`src/rtl/svi_scalar_reader_if.sv`:
```
// -----------------------------------------------------------------------------
// I -- SVI scalar-output interface.
//   Carries three 1-bit scalars z, y, x driven by upstream modules from
//   always_ff processes.
//   Modports:
//     D : driver side, z/y/x are outputs.
//     R : read-only side, z/y/x are inputs (used by svi_scalar_reader).
// -----------------------------------------------------------------------------
interface I;
    logic z;
    logic y;
    logic x;

    modport D (output z, output y, output x);
    modport R (input z, input y, input x);
endinterface

```
`src/rtl/svi_scalar_reader.sv`:
```
// -----------------------------------------------------------------------------
// svi_scalar_reader -- change detector for the SVI scalar interface.
//   Samples {z,y,x} through a read-only modport, emits one event per change
//   into a small FIFO (valid/ready output) and keeps per-bit saturating toggle
//   counters plus a sticky overflow flag for dropped events.
//
// Parameters:
//   DEPTH  event FIFO depth (power of two, >= 2)
//   CNT_W  toggle counter width (>= 2)
//
// Ports:
//   i_clk        clock, rising edge
//   i_srst       synchronous active-high reset
//   p            I.R modport, supplies p.z / p.y / p.x
//   i_en         sampling enable
//   i_clr        synchronous clear of counters and o_overflow
//   o_evt_valid  FIFO non-empty
//   i_evt_ready  consumer accepts head event
//   o_evt_data   head event {prev_z,prev_y,prev_x,cur_z,cur_y,cur_x}
//   o_cnt_z/y/x  saturating toggle counters
//   o_overflow   sticky: an event was dropped on a full FIFO
//
// Build option:
//   SVI_READER_COUNT_EN  when defined, the toggle counters are built; when
//                        undefined the counter outputs are tied to zero.
// -----------------------------------------------------------------------------
module svi_scalar_reader #(
    parameter int DEPTH = 4,
    parameter int CNT_W = 8
) (
    input  logic             i_clk,
    input  logic             i_srst,
    I.R                      p,
    input  logic             i_en,
    input  logic             i_clr,
    output logic             o_evt_valid,
    input  logic             i_evt_ready,
    output logic [5:0]       o_evt_data,
    output logic [CNT_W-1:0] o_cnt_z,
    output logic [CNT_W-1:0] o_cnt_y,
    output logic [CNT_W-1:0] o_cnt_x,
    output logic             o_overflow
);

    localparam int AW = $clog2(DEPTH);

    typedef enum logic [1:0] {IDLE, PRIME, RUN} state_t;

    state_t state_reg, state_next;
    logic   do_prime, do_compare;

    logic [2:0]  s_reg;
    logic [2:0]  cur;
    logic [2:0]  diff;
    logic        evt;
    logic [5:0]  evt_data;

    logic [AW:0] wr_ptr_reg, rd_ptr_reg, rd_ptr_next;
    logic [AW:0] level;
    logic        empty, full, pop, push, drop;
    logic [5:0]  mem [DEPTH];
    logic [5:0]  head_reg;
    logic        overflow_reg;

    logic [2:0][CNT_W-1:0] cnt_bus;

    // ---------------------------------------------------------------- FSM
    always_ff @(posedge i_clk) begin
        if (i_srst) state_reg <= IDLE;
        else        state_reg <= state_next;
    end

    always_comb begin
        state_next = state_reg;
        case (state_reg)
            IDLE:    if (i_en) state_next = PRIME;
            PRIME:   state_next = i_en ? RUN : IDLE;
            RUN:     if (!i_en) state_next = IDLE;
            default: state_next = IDLE;
        endcase
    end

    // Leaving RUN suppresses that cycle's compare; s is re-primed on return.
    always_comb begin
        do_prime   = (state_reg == PRIME);
        do_compare = (state_reg == RUN) && i_en;
    end

    // ------------------------------------------------------- change detect
    assign cur      = {p.z, p.y, p.x};
    assign diff     = cur ^ s_reg;
    assign evt      = do_compare && (diff != 3'b000);
    assign evt_data = {s_reg, cur};

    // s follows the interface on every event, even when the event is dropped,
    // so the next event describes the transition actually seen.
    always_ff @(posedge i_clk) begin
        if (i_srst)                s_reg <= 3'b000;
        else if (do_prime || evt)  s_reg <= cur;
    end

    // --------------------------------------------------------------- FIFO
    assign level       = wr_ptr_reg - rd_ptr_reg;
    assign empty       = (wr_ptr_reg == rd_ptr_reg);
    assign full        = (level == (AW+1)'(DEPTH));
    assign pop         = !empty && i_evt_ready;
    assign push        = evt && (!full || pop);
    assign drop        = evt && full && !pop;
    assign rd_ptr_next = rd_ptr_reg + {{AW{1'b0}}, pop};

    always_ff @(posedge i_clk) begin
        if (push) mem[wr_ptr_reg[AW-1:0]] <= evt_data;
    end

    always_ff @(posedge i_clk) begin
        if (i_srst) begin
            wr_ptr_reg <= '0;
            rd_ptr_reg <= '0;
        end else begin
            wr_ptr_reg <= wr_ptr_reg + {{AW{1'b0}}, push};
            rd_ptr_reg <= rd_ptr_next;
        end
    end

    // Registered head: when the entry being written this cycle becomes the
    // next head (empty FIFO, or last entry popped), forward it around the RAM.
    always_ff @(posedge i_clk) begin
        if (i_srst)
            head_reg <= 6'd0;
        else if (push && (wr_ptr_reg[AW-1:0] == rd_ptr_next[AW-1:0]))
            head_reg <= evt_data;
        else
            head_reg <= mem[rd_ptr_next[AW-1:0]];
    end

    assign o_evt_valid = !empty;
    assign o_evt_data  = head_reg;

    // ----------------------------------------------------------- overflow
    always_ff @(posedge i_clk) begin
        if (i_srst || i_clr) overflow_reg <= 1'b0;
        else if (drop)       overflow_reg <= 1'b1;
    end

    assign o_overflow = overflow_reg;

    // ----------------------------------------------------------- counters
`ifdef SVI_READER_COUNT_EN
    for (genvar gi = 0; gi < 3; gi++) begin : g_cnt
        logic [CNT_W-1:0] cnt_reg;

        // Counts every detected toggle, including those whose event is dropped.
        always_ff @(posedge i_clk) begin
            if (i_srst || i_clr)
                cnt_reg <= '0;
            else if (evt && diff[gi] && (cnt_reg != {CNT_W{1'b1}}))
                cnt_reg <= cnt_reg + CNT_W'(1);
        end

        assign cnt_bus[gi] = cnt_reg;
    end
`else
    assign cnt_bus = '0;
`endif

    assign o_cnt_z = cnt_bus[2];
    assign o_cnt_y = cnt_bus[1];
    assign o_cnt_x = cnt_bus[0];

endmodule

```
`src/flat_wrapper.sv`:
```
// flat-port wrapper written by rule: the top's interface ports become plain ports
module svi_scalar_reader_flat 
#(
    parameter int DEPTH = 4,
    parameter int CNT_W = 8
)
  (i_clk, i_srst, i_en, i_clr, o_evt_valid, i_evt_ready, o_evt_data, o_cnt_z, o_cnt_y, o_cnt_x, o_overflow, p_z, p_y, p_x);
  I p_i ();
  input  logic i_clk;
  input  logic i_srst;
  input  logic i_en;
  input  logic i_clr;
  output logic o_evt_valid;
  input  logic i_evt_ready;
  output logic [5:0] o_evt_data;
  output logic [CNT_W-1:0] o_cnt_z;
  output logic [CNT_W-1:0] o_cnt_y;
  output logic [CNT_W-1:0] o_cnt_x;
  output logic o_overflow;
  input wire logic [$bits(p_i.z)-1:0] p_z;
  input wire logic [$bits(p_i.y)-1:0] p_y;
  input wire logic [$bits(p_i.x)-1:0] p_x;
  assign p_i.z = p_z;
  assign p_i.y = p_y;
  assign p_i.x = p_x;
  svi_scalar_reader #(.DEPTH(DEPTH), .CNT_W(CNT_W)) u_core (.i_clk(i_clk), .i_srst(i_srst), .p(p_i), .i_en(i_en), .i_clr(i_clr), .o_evt_valid(o_evt_valid), .i_evt_ready(i_evt_ready), .o_evt_data(o_evt_data), .o_cnt_z(o_cnt_z), .o_cnt_y(o_cnt_y), .o_cnt_x(o_cnt_x), .o_overflow(o_overflow));
endmodule
```
`config.mk`:
```
export PLATFORM = asap7
export DESIGN_NAME = svi_scalar_reader_flat
export DESIGN_NICKNAME = d
export VERILOG_FILES = /design/src/rtl/svi_scalar_reader_if.sv /design/src/rtl/svi_scalar_reader.sv /design/src/flat_wrapper.sv
export SDC_FILE = /design/constraint.sdc
export NUM_CORES = 1
export LEC_CHECK = 0
export BUFFER_PORTS_ARGS = -buffer_cell BUFx4_ASAP7_75t_R
export CORE_ASPECT_RATIO = 1.1
export CORE_MARGIN = 1
export CORE_UTILIZATION = 30
export CORNER = BC
export CTS_CLUSTER_SIZE = 12
export DETAILED_ROUTE_END_ITERATION = 10
export PLACE_DENSITY = 0.49
export SETUP_SLACK_MARGIN = 50.0
export SLEW_MARGIN = 5
export SYNTH_ARGS = -nofsm -noshare
export SYNTH_HDL_FRONTEND = slang
export SYNTH_SLANG_ARGS = --single-unit
```
`constraint.sdc`:
```
# times in ps, capacitances in fF
create_clock -name i_clk -period 280 [get_ports i_clk]
set_input_delay 28 -clock i_clk [delete_from_list [all_inputs] [get_ports i_clk]]
set_output_delay 28 -clock i_clk [all_outputs]
set_load 5 [all_outputs]
```
---- Word level (Yosys, flattened, before mapping) ----
Memories as Yosys holds them, arrays and structs flattened. A register that Yosys moved wholly into a read port is not among the register bits.
Index checks and enable logic that the tools add are counted.
word-level totals
  bits in registers ....................... 12
  RAM bits ................................ 24
  output and inout port bits .............. 32
  memories ................................ 1
memory list
  name        words  bits a word  rd ports  clocked after memory_dff  wr ports  RTL line                 text
  u_core.mem  4      6            1         1                         1         svi_scalar_reader.sv:61  logic [5:0] mem [DEPTH];
operators by class
  add/subtract/negate cells ............... 3
  equal/unequal tests ..................... 6
  mux-type cells .......................... 6
  bitwise gates (word level) .............. 1
  reduce and logical (&&, ||, !) cells .... 15
operators by type and width
  cell                  number
  $add A3 B1 Y3         2
  $logic_and A1 B1 Y1   6
  $mux W2               3
  $pmux W2 S3           1
  $ne A2 B2 Y1 const B  2
  $eq A3 B3 Y1          1
  $eq A3 B3 Y1 const B  1
  $logic_not A1 Y1      3
  $logic_or A1 B1 Y1    3
  $reduce_bool A3 Y1    1
  $sub A3 B3 Y3         1
  $xor A3 B3 Y3         1
  $eq A2 B1 Y1 const B  1
  $eq A2 B2 Y1 const B  1
  $logic_not A2 Y1      1
  $mux W1               2
  $reduce_and A2 Y1     1

---- Longest topological paths before layout ----
Gate-level depths: netlist of run 1.
  word-level depth ........................ 7
  depth in mapped cells ................... 9

---- Least setup slack after synthesis of run 1 ----
Ideal clock, no wire load.
  path type ............................... reg-to-reg
  start ................................... register u_core.wr_ptr_reg[1]
  end ..................................... register u_core.head_reg[0] (netlist: u_core.o_evt_data[0]), read port of u_core.mem
  library setup time ...................... 10.1 ps
  data arrival time ....................... 217.5 ps
  path slack .............................. 52.5 ps
  stages on the path, launching flop included .. 9
  period minus slack after synthesis ...... 227.5 ps
  path through ............................ DFFHQNx1 BUFx6f XOR2x2 OA31x2 BUFx6f AO32x2 AO32x1 OR4x1 OA211x2
on the way
  cells in the longest elaborated chain, start to end .. 4
ends and longest elaborated chain
  item                    RTL line                  text
  start, declared         svi_scalar_reader.sv:58   logic [AW:0] wr_ptr_reg, rd_ptr_reg, rd_ptr_next;
  start signal, assigned  svi_scalar_reader.sv:120  wr_ptr_reg <= wr_ptr_reg + {{AW{1'b0}}, push};
  $eq A3 B3 Y1            svi_scalar_reader.sv:104  assign empty = (wr_ptr_reg == rd_ptr_reg);
  $logic_not A1 Y1        svi_scalar_reader.sv:106  assign pop = !empty && i_evt_ready;
  $logic_and A1 B1 Y1     svi_scalar_reader.sv:106
  $add A3 B1 Y3           svi_scalar_reader.sv:109  assign rd_ptr_next = rd_ptr_reg + {{AW{1'b0}}, pop};
  end, declared           svi_scalar_reader.sv:62   logic [5:0] head_reg;
No other way between the ends.
A chain may end at the register's enable or synchronous reset.

---- Worst setup path in the final report of run 1 ----
  start ................................... register u_core.s_reg[0]
  end ..................................... memory u_core.mem[1][2]
on the way
  cells in the longest elaborated chain, start to end .. 6
ends and longest elaborated chain
  item                           RTL line                  text
  start, declared                svi_scalar_reader.sv:52   logic [2:0] s_reg;
  start signal, assigned         svi_scalar_reader.sv:99   else if (do_prime || evt) s_reg <= cur;
  $xor A3 B3 Y3                  svi_scalar_reader.sv:91   assign diff = cur ^ s_reg;
  $reduce_bool A3 Y1             svi_scalar_reader.sv:92   assign evt = do_compare && (diff != 3'b000);
  $logic_and A1 B1 Y1            svi_scalar_reader.sv:92
  $logic_and A1 B1 Y1            svi_scalar_reader.sv:107  assign push = evt && (!full || pop);
  $mux W1                        svi_scalar_reader.sv:112  if (push) mem[wr_ptr_reg[AW-1:0]] <= evt_data;
  $mux W1 (implied by the code)  svi_scalar_reader.sv:112
  end, declared                  svi_scalar_reader.sv:61
No other way between the ends.

==> results of run 1 <==
## cell families (layout without fill, tap and decap cells)
group	Yosys count	count (layout)
other	1	24
buffers and inverters	73	69
DFF	42	42
xor gates and xnor gates	15	15
AOI/OAI and AO/OA	65	65
and+or+nand+nor	80	80
## routing by layer
| metal | track usage [%] | up-vias | wire [microns] |
|---|---|---|---|
| M7 | 0 | - | 0 |
| M4 | 1.543 | 19 | 52 |
| M6 | 0 | 0 | 0 |
| M2 | 12.20 | 1185 | 294 |
| M3 | 9.163 | 119 | 295 |
| M1 | - | 897 | - |
| M5 | 1.827 | 0 | 21 |
## repair_timing
| action | CTS | global route |
|---|---|---|
| hold buffers | 2 | 1 |
| setup endpoints to repair | 13 | 5 |
| gates cloned | 0 | 0 |
| setup buffers | 0 | 2 |
| pin swaps | 0 | 2 |
| hold endpoints to repair | 2 | 1 |
| resized for setup | 4 | 1 |
## power by group through the flow
stage | sequential [W] | combinational [W] | clock (W)
floorplan | 0.000289 | 0.000136 | 0
global placement | 0.000292 | 0.000154 | 0
detailed placement | 0.000292 | 0.000153 | 0
CTS | 0.000283 | 0.000154 | 0.000226
global route | 0.000284 | 0.000161 | 0.000232
finish | 0.000283 | 0.000155 | 0.000225
## worst paths after layout
kind | end | depth (start not counted)
max | u_core.mem[1][2]$_DFFE_PP_ | 6
min | u_core.o_evt_data[5]$_SDFF_PP0_ | 3
max reg2reg | u_core.mem[1][2]$_DFFE_PP_ | 6
min reg2reg | u_core.state_reg[0]$_SDFFE_PP0P_ | 1
## worst max-delay path: cells and delay by family, from the launching register on
family	cells	cell delay, ps
and+or+nand+nor	4	107
DFF	1	56
xor gates and xnor gates	1	25
AOI/OAI and AO/OA	1	17
## layout make-up
class                   instances  area share (%)
clock buffers                   7           3.643
tie cells                      24           2.761
repair buffers                 25           6.212
clock inverters                 1          0.1917
flip-flops and latches         42           32.29
inverters                      36           4.141
multi-input cells             160           44.63
well taps                      80           6.135
## metrics by stage
| step | total power [W] | instance area (sq um) |
|---|---|---|
| 3_3_place_gp | 0.0004460 | 35.98 |
| 2_1_floorplan | 0.0004248 | 34.69 |
| 5_1_grt | 0.0006769 | 38.02 |
| 4_1_cts | 0.0006630 | 37.76 |
| 3_5_place_dp | 0.0004452 | 35.98 |
| 6_report | 0.0006624 | 38.02 |
## layout by cell type (no fill, tap or decap), types with 4 or more instances in the layout
cell type,count
DFFHQNx1,40
INVx1,36
NAND2x1,30
OA21x2,25
TIELOx1,24
BUFx4,20
OR3x1,15
AO21x1,14
OA211x2,13
XNOR2x2,9
AND3x1,9
AND2x2,8
BUFx3,7
XOR2x2,6
OR2x2,4
==> key figures, run 1 <==
Power
  • Clk pwr share: 33.9%
  • Sequential fraction of design power: 42.7%
  • Power per Cell Area: approximately 17,000 nW/um^2
  • P_int: 0.0004867 W
  • NetSw: 0.0001757 W
  • Lkg Pwr: around 26 nW
  • Switching Fraction: 26.52%
  • Maximum VDD drop: 0.004527 V
  • Logic gate share of total power: between 20% and 30%

Detailed routing
  • 1st-iter DRT viols: between 70 and 80
  • Routed wire length per instance: 1.771 microns
  • Via count: about 2,200
  • Post-route DRC: 0
  • DRT Wirelength: ~660 microns
  • Via density: 5.920
  • Pre-Repair DR Iteration Count: 3
  • Antenna Nets Post-Route: 0

Finish
  • Final nets: 302
  • Storage cell area: 12.28 sq um
  • Final non-filler cell total: 375
  • Fillers: 523
  • Share of layout cells above drive strength 1: between 30% and 40%
  • Area of the multi-input gates: 16.97 sq um
  • Ant diodes: 0
  • Max FFs per register: 24
  • Layout Area Growth over Synthesis: 12.90%
  • Fin util: a little over a third

Yosys
  • Simple logic cell fraction of the synthesized area: 21.69%
  • Count leader, synth: DFFHQNx1
  • Cell taking the most area after synthesis: DFFHQNx1
  • Syn avg cell area: about 0.12 sq um
  • Ys Warns: 1
  • Fraction of registers with async set/reset: 0%
  • Main combinational cell family by area after synthesis: simple AND/OR/NAND/NOR gates
  • Xor and xnor area share after synthesis: 7.143%
  • Mapped cell area: 33.68 sq um
  • Synth Instances: 276
  • Yosys top cell area share: a little over a third
  • Largest cells by area after synthesis: DFFHQNx1, NAND2x1, OA21x2
  • Distinct cell type count after synthesis: 30
  • Top post-synthesis cells by count: DFFHQNx1, INVx1, BUFx2
  • Adder-cell share of the synthesized area: 0%
  • Synth Flop Type: DFFHQNx1
  • Sequential cell area fraction in the yosys report: 36.36%
  • Register bit total from synthesis: 42
  • Compound-cell area share of the yosys netlist: between 20% and 30%

Worst setup path
  • Crit Path Max Fanout: 11
  • Reg2Reg Setup Slack: 62 ps
  • Critical path class: reg -> reg
  • Worst EP required: approximately 320 ps
  • Most frequent CP cell: NAND2x1
  • CP startpoint: u_core.s_reg[0]$_SDFFE_PP0P_
  • Worst path slowest cell: DFFHQNx2
  • Crit path DAT: 254 ps
  • CP Cell Sequence: XNOR2x2, OR3x1, AND4x2, NAND2x1, NAND2x1, OA21x2
  • Slowest stage delay, CP: 56 ps
  • Worst r2r src: u_core.s_reg[0]$_SDFFE_PP0P_
  • Startpoint types: register
  • CP Capture Type: register

Timing
  • Clock skew: between 2 and 3 ps
  • Rel. slew slack: 77.23%
  • Final hold violations: 0
  • Total negative slack: 0 ps
  • Max-slew violation count: 0
  • Worst hold slack: slightly above 5 ps
  • Period minus WS final: 218.5 ps
  • Worst-Margin Slew: 72.86 ps
  • Final period util: 78.02%
  • Unrepaired setup endpoints after global routing: false
  • Setup WS post-layout: 61.54 ps
  • Final setup fails: 0
  • FMAX: around 4600 MHz

Clock network
  • H-tree depth: 2
  • Clock latency on the worst-skew pair: around 43 ps
  • CTS clk-pin slew, worst paths: around 21 ps
  • CTS tree: done
  • CTS max path bufs: 2
  • # clock sinks: 42
  • CTS root buf: BUFx4
  • Total CTS buffers: 5

Floorplan
  • Area of the die: approximately 160 sq um
  • Effective utilization at floorplan: 31.05%
  • I/O pin cnt: 40
  • Core Rows: 40
  • Die Span Y: 13.11 microns
  • Die width: 12.10 microns
  • Core area: 108.5 sq um

Min path
  • Worst hold start: i_srst
  • Worst min path class: in -> reg

Placed design
  • RePlAce Congestion: 0.5606
  • Buffers on Ports: 15
  • Place WS: 37.50 ps
  • Placed insts: approximately 360
  • Hpwl dp: roughly 490 microns

GRT
  • Pin count of the biggest net entering global routing: 25
  • Global-route wire length before repair: 1018 microns
  • GRT Total Usage: slightly above 5%
  • Vias in the first global route: roughly 1,900
  • Overflow after GRT: 0

Job
  • Maxcap violations: 0

Run status
  • Status: finished clean
No activity file was read; power rests on OpenSTA's default activity.
==> run 2: changes to the inputs <==
--- a/config.mk
+++ b/config.mk
@@ -5,6 +5,7 @@
 export SDC_FILE = /design/constraint.sdc
 export NUM_CORES = 1
 export LEC_CHECK = 0
+export ABC_AREA = 1
 export BUFFER_PORTS_ARGS = -buffer_cell BUFx4_ASAP7_75t_R
 export CORE_ASPECT_RATIO = 1.1
 export CORE_MARGIN = 1
==> constraint.sdc (replaced) <==
# times in ps, capacitances in fF
create_clock -name i_clk -period 227 [get_ports i_clk]
set_input_delay 22.7 -clock i_clk [delete_from_list [all_inputs] [get_ports i_clk]]
set_output_delay 22.7 -clock i_clk [all_outputs]
set_load 5 [all_outputs]
==> run 2 against run 1 <==
Effect of this change:
- hold slack worse by 1.5 ps
- total power up 12%
- first-iteration DRC count shrank 68%
- count of clock-buffer cells in the layout increased by 1
- synthesized cell count rose by 8.0%
- synthesized area is 8.6% higher
- global-route usage about the same
- non-clock buffer count is 33 higher
- core utilization increased by 3.0 points
- via count up 5.8%
- largest power group unchanged
- highest routed layer unchanged
==> key figures, run 2 <==
Power
  • NetSw: 0.0002362 W
  • Power per Cell Area: 16,340 nW/um^2
  • Switching Fraction: between 30% and 40%
  • Clk pwr share: between 20% and 30%
  • Maximum VDD drop: between 0.006 and 0.007 V
  • Logic gate share of total power: between 20% and 30%
  • P_int: 0.0005034 W
  • Lkg Pwr: about 31 nW
  • Sequential fraction of design power: 48.4%

Clock network
  • # clock sinks: 42
  • CTS tree: done
  • Clock latency on the worst-skew pair: 42 ps
  • CTS max path bufs: 2
  • CTS root buf: BUFx4
  • Total CTS buffers: 5
  • H-tree depth: 2
  • CTS clk-pin slew, worst paths: 18 ps

Yosys
  • Simple logic cell fraction of the synthesized area: roughly a quarter
  • Sequential cell area fraction in the yosys report: 33.49%
  • Top post-synthesis cells by count: INVx1, DFFHQNx1, NOR2x1
  • Register bit total from synthesis: 42
  • Yosys top cell area share: 33.49%
  • Fraction of registers with async set/reset: 0%
  • Synth Flop Type: DFFHQNx1
  • Distinct cell type count after synthesis: 26
  • Largest cells by area after synthesis: DFFHQNx1, NOR2x1, OAI21x1
  • Mapped cell area: between 30 and 40 sq um
  • Main combinational cell family by area after synthesis: simple AND/OR/NAND/NOR gates
  • Synth Instances: 298
  • Cell taking the most area after synthesis: DFFHQNx1
  • Adder-cell share of the synthesized area: 0%
  • Count leader, synth: INVx1
  • Ys Warns: 1
  • Syn avg cell area: 0.1227 sq um
  • Compound-cell area share of the yosys netlist: a little under a quarter
  • Xor and xnor area share after synthesis: 4.466%

Floorplan
  • Die Span Y: about 14 microns
  • Core Rows: 42
  • Area of the die: approximately 170 sq um
  • Core area: 118.8 sq um
  • Die width: 12.53 microns
  • Effective utilization at floorplan: ~31%
  • I/O pin cnt: 40

Timing
  • Rel. slew slack: roughly two thirds
  • Final period util: between 90% and 100%
  • Total negative slack: 0 ps
  • Final hold violations: 0
  • Worst-Margin Slew: 108.7 ps
  • Period minus WS final: 207.8 ps
  • Setup WS post-layout: 19.17 ps
  • Clock skew: ~2.4 ps
  • Max-slew violation count: 0
  • Final setup fails: 0
  • FMAX: just under 5000 MHz
  • Unrepaired setup endpoints after global routing: true

GRT
  • Vias in the first global route: between 2,000 and 2,500
  • Global-route wire length before repair: 1069 microns
  • GRT Total Usage: roughly 5%
  • Pin count of the biggest net entering global routing: 16
  • Overflow after GRT: 0

Detailed routing
  • M4 Wirelength: 42 microns
  • Antenna Nets Post-Route: 0
  • Post-route DRC: 0
  • WL M2: 269 microns
  • WL M3: roughly 350 microns
  • Pre-Repair DR Iteration Count: 2
  • Routed wire length per instance: roughly 1.6 microns
  • DRT Wirelength: 679 microns
  • 1st-iter DRT viols: 23
  • Via density: 5.388
  • Via count: 2,349

Placed design
  • Buffers on Ports: 15
  • RePlAce Congestion: 0.5174
  • Place WS: 4.662 ps
  • Hpwl dp: 456.7 microns
  • Placed insts: 394

Finish
  • Final nets: about 360
  • Fillers: 613
  • Layout Area Growth over Synthesis: 23.76%
  • Most frequent cells in the layout: INVx1, DFFHQNx1, NOR2x1, BUFx3, AO21x1
  • Max FFs per register: 24
  • Storage cell area: 12.31 sq um
  • Commonest non-fill, non-tap cell in the layout: INVx1
  • Final non-filler cell total: 436
  • Ant diodes: 0
  • Area of the multi-input gates: 20.44 sq um
  • Share of layout cells above drive strength 1: 32.67%

Worst setup path
  • Crit Path Max Fanout: 7
  • Top delay family on crit path: flip-flops
  • CP Capture Type: register
  • Crit path DAT: 240 ps
  • Worst EP required: 259 ps
  • WP buf/inv: 2
  • Most frequent CP cell: AOI21x1
  • Slowest stage delay, CP: 54 ps
  • Startpoint types: register
  • Worst path slowest cell: DFFHQNx2
  • CP Cell Sequence: XOR2x2, NOR2x1, AOI21x1, BUFx6f, NAND2x2, BUFx6f, NAND3x1, AOI21x1, NOR2x1, AOI21x1
  • Critical path class: reg -> reg

Job
  • Maxcap violations: 0

Min path
  • Worst min path class: in -> reg

Run status
  • Status: finished clean
## run 2: changes by cell type after synthesis, sizes merged, moves of 15 or more
cell and delta:
OR3 -15, AOI21 +20, NAND2 -17, NOR2 +41, OAI21 +21, OA21 -21
## run 2: area by class of cell
| cell class | instances | area share (%) |
|---|---|---|
| tie | 24 | 2.320 |
| timing repair buffer | 58 | 13.63 |
| inverter | 47 | 4.671 |
| sequential | 42 | 27.19 |
| tap | 84 | 5.412 |
| clock buffer | 8 | 1.611 |
| multi-input combinational | 173 | 45.17 |
## run 2: routing by layer
layer  part of all wire, %  track usage (%)
M5                     3.1            1.592
M2                      40            10.74
M6                       0                0
M4                     6.2            1.926
M7                       0                0
M3                      51            10.23
## run 2: final timing paths
| check | start | endpoint | slack, ps | cells past startpoint |
|---|---|---|---|---|
| hold / removal | p_x | u_core.mem[3][0]$_DFFE_PP_ | 4 | 2 |
| hold reg to reg | u_core.state_reg[1]$_SDFFE_PP0P_ | u_core.state_reg[0]$_SDFFE_PP0P_ | 43 | 1 |
| setup reg to reg | u_core.wr_ptr_reg[1]$_SDFF_PP0_ | u_core.o_evt_data[5]$_SDFF_PP0_ | 19 | 10 |
| setup / recovery | u_core.wr_ptr_reg[1]$_SDFF_PP0_ | u_core.o_evt_data[5]$_SDFF_PP0_ | 19 | 10 |
## run 2: power by group through the flow
stage                     combinational (W)  sequential [W]  clock [W]
after floorplan                    0.000182        0.000361          0
final                              0.000221        0.000358   0.000160
after global placement             0.000204        0.000363          0
after CTS                          0.000211        0.000352   0.000163
after global routing               0.000233        0.000360   0.000169
after detailed placement           0.000205        0.000363          0
## run 2: per-stage QoR
step           power (W)  cell area, sq um  utilization (%)  hold slack [ps]
5_1_grt        0.0007615             45.26            38.10            1.717
3_3_place_gp   0.0005674             39.61            33.35            39.89
4_1_cts        0.0007268             43.36            36.50            1.968
3_5_place_dp   0.0005681             39.61            33.35            39.65
6_report       0.0007396             45.26            38.10            3.649
2_1_floorplan  0.0005431             37.92                -            19.04
## run 2: logic make-up (layout without fill, tap and decap cells)
| logic type | count (synthesis) | after routing |
|---|---|---|
| AO/OA/AOI/OAI | 79 | 79 |
| AND/OR/NAND/NOR | 82 | 84 |
| XOR/XNOR | 10 | 10 |
| other | 1 | 24 |
| buffers and inverters | 84 | 113 |
| flip-flops | 42 | 42 |
## run 2: timing repair
item                       in CTS  in global routing
hold endpoints to repair        4                  0
pin swaps                      15                 10
hold buffers                    3                  0
setup endpoints to repair      37                 40
gates resized for setup        20                 18
gates cloned                    5                  1
setup buffers                  17                  8
==> run 3: changes to the inputs <==
--- a/config.mk
+++ b/config.mk
@@ -13,6 +13,7 @@
 export CORNER = BC
 export CTS_CLUSTER_SIZE = 12
 export DETAILED_ROUTE_END_ITERATION = 10
+export MAX_ROUTING_LAYER = M5
 export PLACE_DENSITY = 0.49
 export SETUP_SLACK_MARGIN = 50.0
 export SLEW_MARGIN = 5
==> run 3 against run 2 <==
Effect of this change:
- combinational power shrank 2%
- via count is 2.9% lower
- largest cell class unchanged
- setup slack better by 1.4 ps
- first-iteration DRC count up 26%
- fmax rose by 0.68%
- sequential share of layout area is 0.48 points higher
- largest power group unchanged
- critical path type unchanged
- global-route usage is 1.3 points higher
==> key figures, run 3 (same netlist as run 2, synthesis figures left out) <==
Power
  • P_int: between 0.0005 and 0.0006 W
  • Maximum VDD drop: 0.005380 V
  • Switching Fraction: 30.78%
  • Logic gate share of total power: between 20% and 30%
  • Lkg Pwr: 29.97 nW
  • Total Power: 0.0007613 W
  • NetSw: between 0.0002 and 0.00025 W
  • Clk pwr share: 25.2%
  • Power per Cell Area: 17,120 nW/um^2
  • Sequential fraction of design power: 46.5%

Finish
  • Final nets: 355
  • Share of layout cells above drive strength 1: about 30%
  • Fin util: 37.43%
  • Area of the multi-input gates: 19.90 sq um
  • Fillers: 608
  • Commonest non-fill, non-tap cell in the layout: INVx1
  • Max FFs per register: 24
  • Ant diodes: 0
  • Layout Area Growth over Synthesis: 21.61%
  • Storage cell area: 12.31 sq um
  • Most frequent cells in the layout: INVx1, DFFHQNx1, NOR2x1

Placed design
  • RePlAce Congestion: 0.5623
  • Buffers on Ports: 15
  • Place WS: 5.199 ps
  • Hpwl dp: 449.1 microns

Min path
  • Worst min path class: in -> reg
  • Worst hold start: p_z

Worst setup path
  • Worst path slowest cell: DFFHQNx2
  • Worst r2r src: u_core.wr_ptr_reg[1]$_SDFF_PP0_
  • CP Capture Type: register
  • Crit Path Max Fanout: 6
  • Slowest stage delay, CP: 55 ps
  • CP Cell Sequence: XOR2x2, NOR2x1, AOI21x1, BUFx3, AOI21x1, NOR2x1, NAND2x1, BUFx6f, OAI21x1, AOI21x1
  • Critical path class: reg -> reg
  • Startpoint types: register
  • CP startpoint: u_core.wr_ptr_reg[1]$_SDFF_PP0_
  • Most frequent CP cell: AOI21x1
  • Crit path DAT: 238 ps
  • Worst EP required: approximately 260 ps

Clock network
  • # clock sinks: 42
  • Clock latency on the worst-skew pair: roughly 43 ps
  • H-tree depth: 2
  • Total CTS buffers: 5
  • CTS tree: done
  • CTS root buf: BUFx4
  • CTS clk-pin slew, worst paths: 19 ps
  • CTS max path bufs: 2

Floorplan
  • Core Rows: 42
  • Core area: around 120 sq um
  • Die Span Y: around 14 microns
  • Effective utilization at floorplan: 30.78%
  • Area of the die: 170.1 sq um
  • Die width: between 10 and 15 microns
  • I/O pin cnt: 40

Detailed routing
  • Routed wire length per instance: 1.498 microns
  • Post-route DRC: 0
  • Via density: 5.280
  • Via count: 2,281
  • DRT Wirelength: 647 microns
  • M4 Wirelength: about 39 microns
  • Pre-Repair DR Iteration Count: 3
  • WL M3: about 320 microns
  • WL M2: about 260 microns
  • Antenna Nets Post-Route: 0
  • 1st-iter DRT viols: 29

Timing
  • Rel. slew slack: 65.96%
  • Setup WS post-layout: 20.58 ps
  • Final hold violations: 0
  • Final period util: ~91%
  • Period minus WS final: 206.4 ps
  • Clock skew: around 2.7 ps
  • Total negative slack: 0 ps
  • Worst-Margin Slew: 108.9 ps
  • Final setup fails: 0
  • Max-slew violation count: 0
  • Unrepaired setup endpoints after global routing: true
  • FMAX: 4844 MHz

Run status
  • Status: finished clean

GRT
  • GRT Total Usage: 6.376%
  • Pin count of the biggest net entering global routing: 16
  • Global-route wire length before repair: 1049 microns
  • Vias in the first global route: 2,227
  • Overflow after GRT: 0

Job
  • Maxcap violations: 0
==> run 3: cell count changes in the layout (fill, tap and decap cells not counted), sizes merged <==
cell / previous run / this run
BUF: 66 / 62
==> run 3: final cells by class <==
cell class	count	area share, %
repair buffers	54	12.82
tie cells	24	2.361
inverters	47	4.787
well taps	84	5.508
clock buffers	8	2.098
multi-input cells	173	44.75
flip-flops and latches	42	27.67
==> run 3: what timing repair did <==
action | in CTS | in global routing
resized for setup | 17 | 12
endpoints found under the hold margin | 4 | 0
hold buffers | 3 | 0
endpoints found under the setup margin | 36 | 40
setup buffers | 14 | 8
cloned | 4 | 1
pin swaps | 19 | 11
==> run 3: stage by stage <==
stage | instances | cell area, sq um | hold WS [ps]
2_1_floorplan | 321 | 37.92 | 19.04
3_3_place_gp | 394 | 39.61 | 39.78
3_5_place_dp | 394 | 39.61 | 39.65
4_1_cts | 423 | 43.01 | 1.921
5_1_grt | 432 | 44.47 | 0.7884
6_report | 432 | 44.47 | 2.413
==> run 3: path summary, 6_finish.rpt <==
path | endpoint | slack, ps | cells past startpoint
worst min register to register | u_core.state_reg[0]$_SDFFE_PP0P_ | 45 | 1
worst max register to register | u_core.o_evt_data[2]$_SDFF_PP0_ | 21 | 10
worst min-delay path | u_core.mem[3][2]$_DFFE_PP_ | 2 | 2
worst max-delay path | u_core.o_evt_data[2]$_SDFF_PP0_ | 21 | 10
==> run 3: critical path: cells and delay by family (launching register included) <==
kind                   cells  cell delay [ps]
flip-flops                 1               55
AND/OR/NAND/NOR            3               33
buffers and inverters      2               35
XOR/XNOR                   1               25
AO/OA/AOI/OAI              4               44
==> run 3: layer usage <==
metal,vias up,track usage (%),share of wire (%)
M2,1193,10.67,40
M7,-,-,0
M4,19,1.468,6.0
M5,0,1.714,3.4
M6,0,-,0
M3,79,9.975,50
M1,990,-,-
==> run 3: power groups by stage <==
stage | registers [W] | clock network, W | logic [W]
global placement | 0.000363 | 0 | 0.000205
CTS | 0.000352 | 0.000195 | 0.000210
finish | 0.000354 | 0.000192 | 0.000216
detailed placement | 0.000363 | 0 | 0.000205
floorplan | 0.000361 | 0 | 0.000182
global route | 0.000355 | 0.000203 | 0.000227
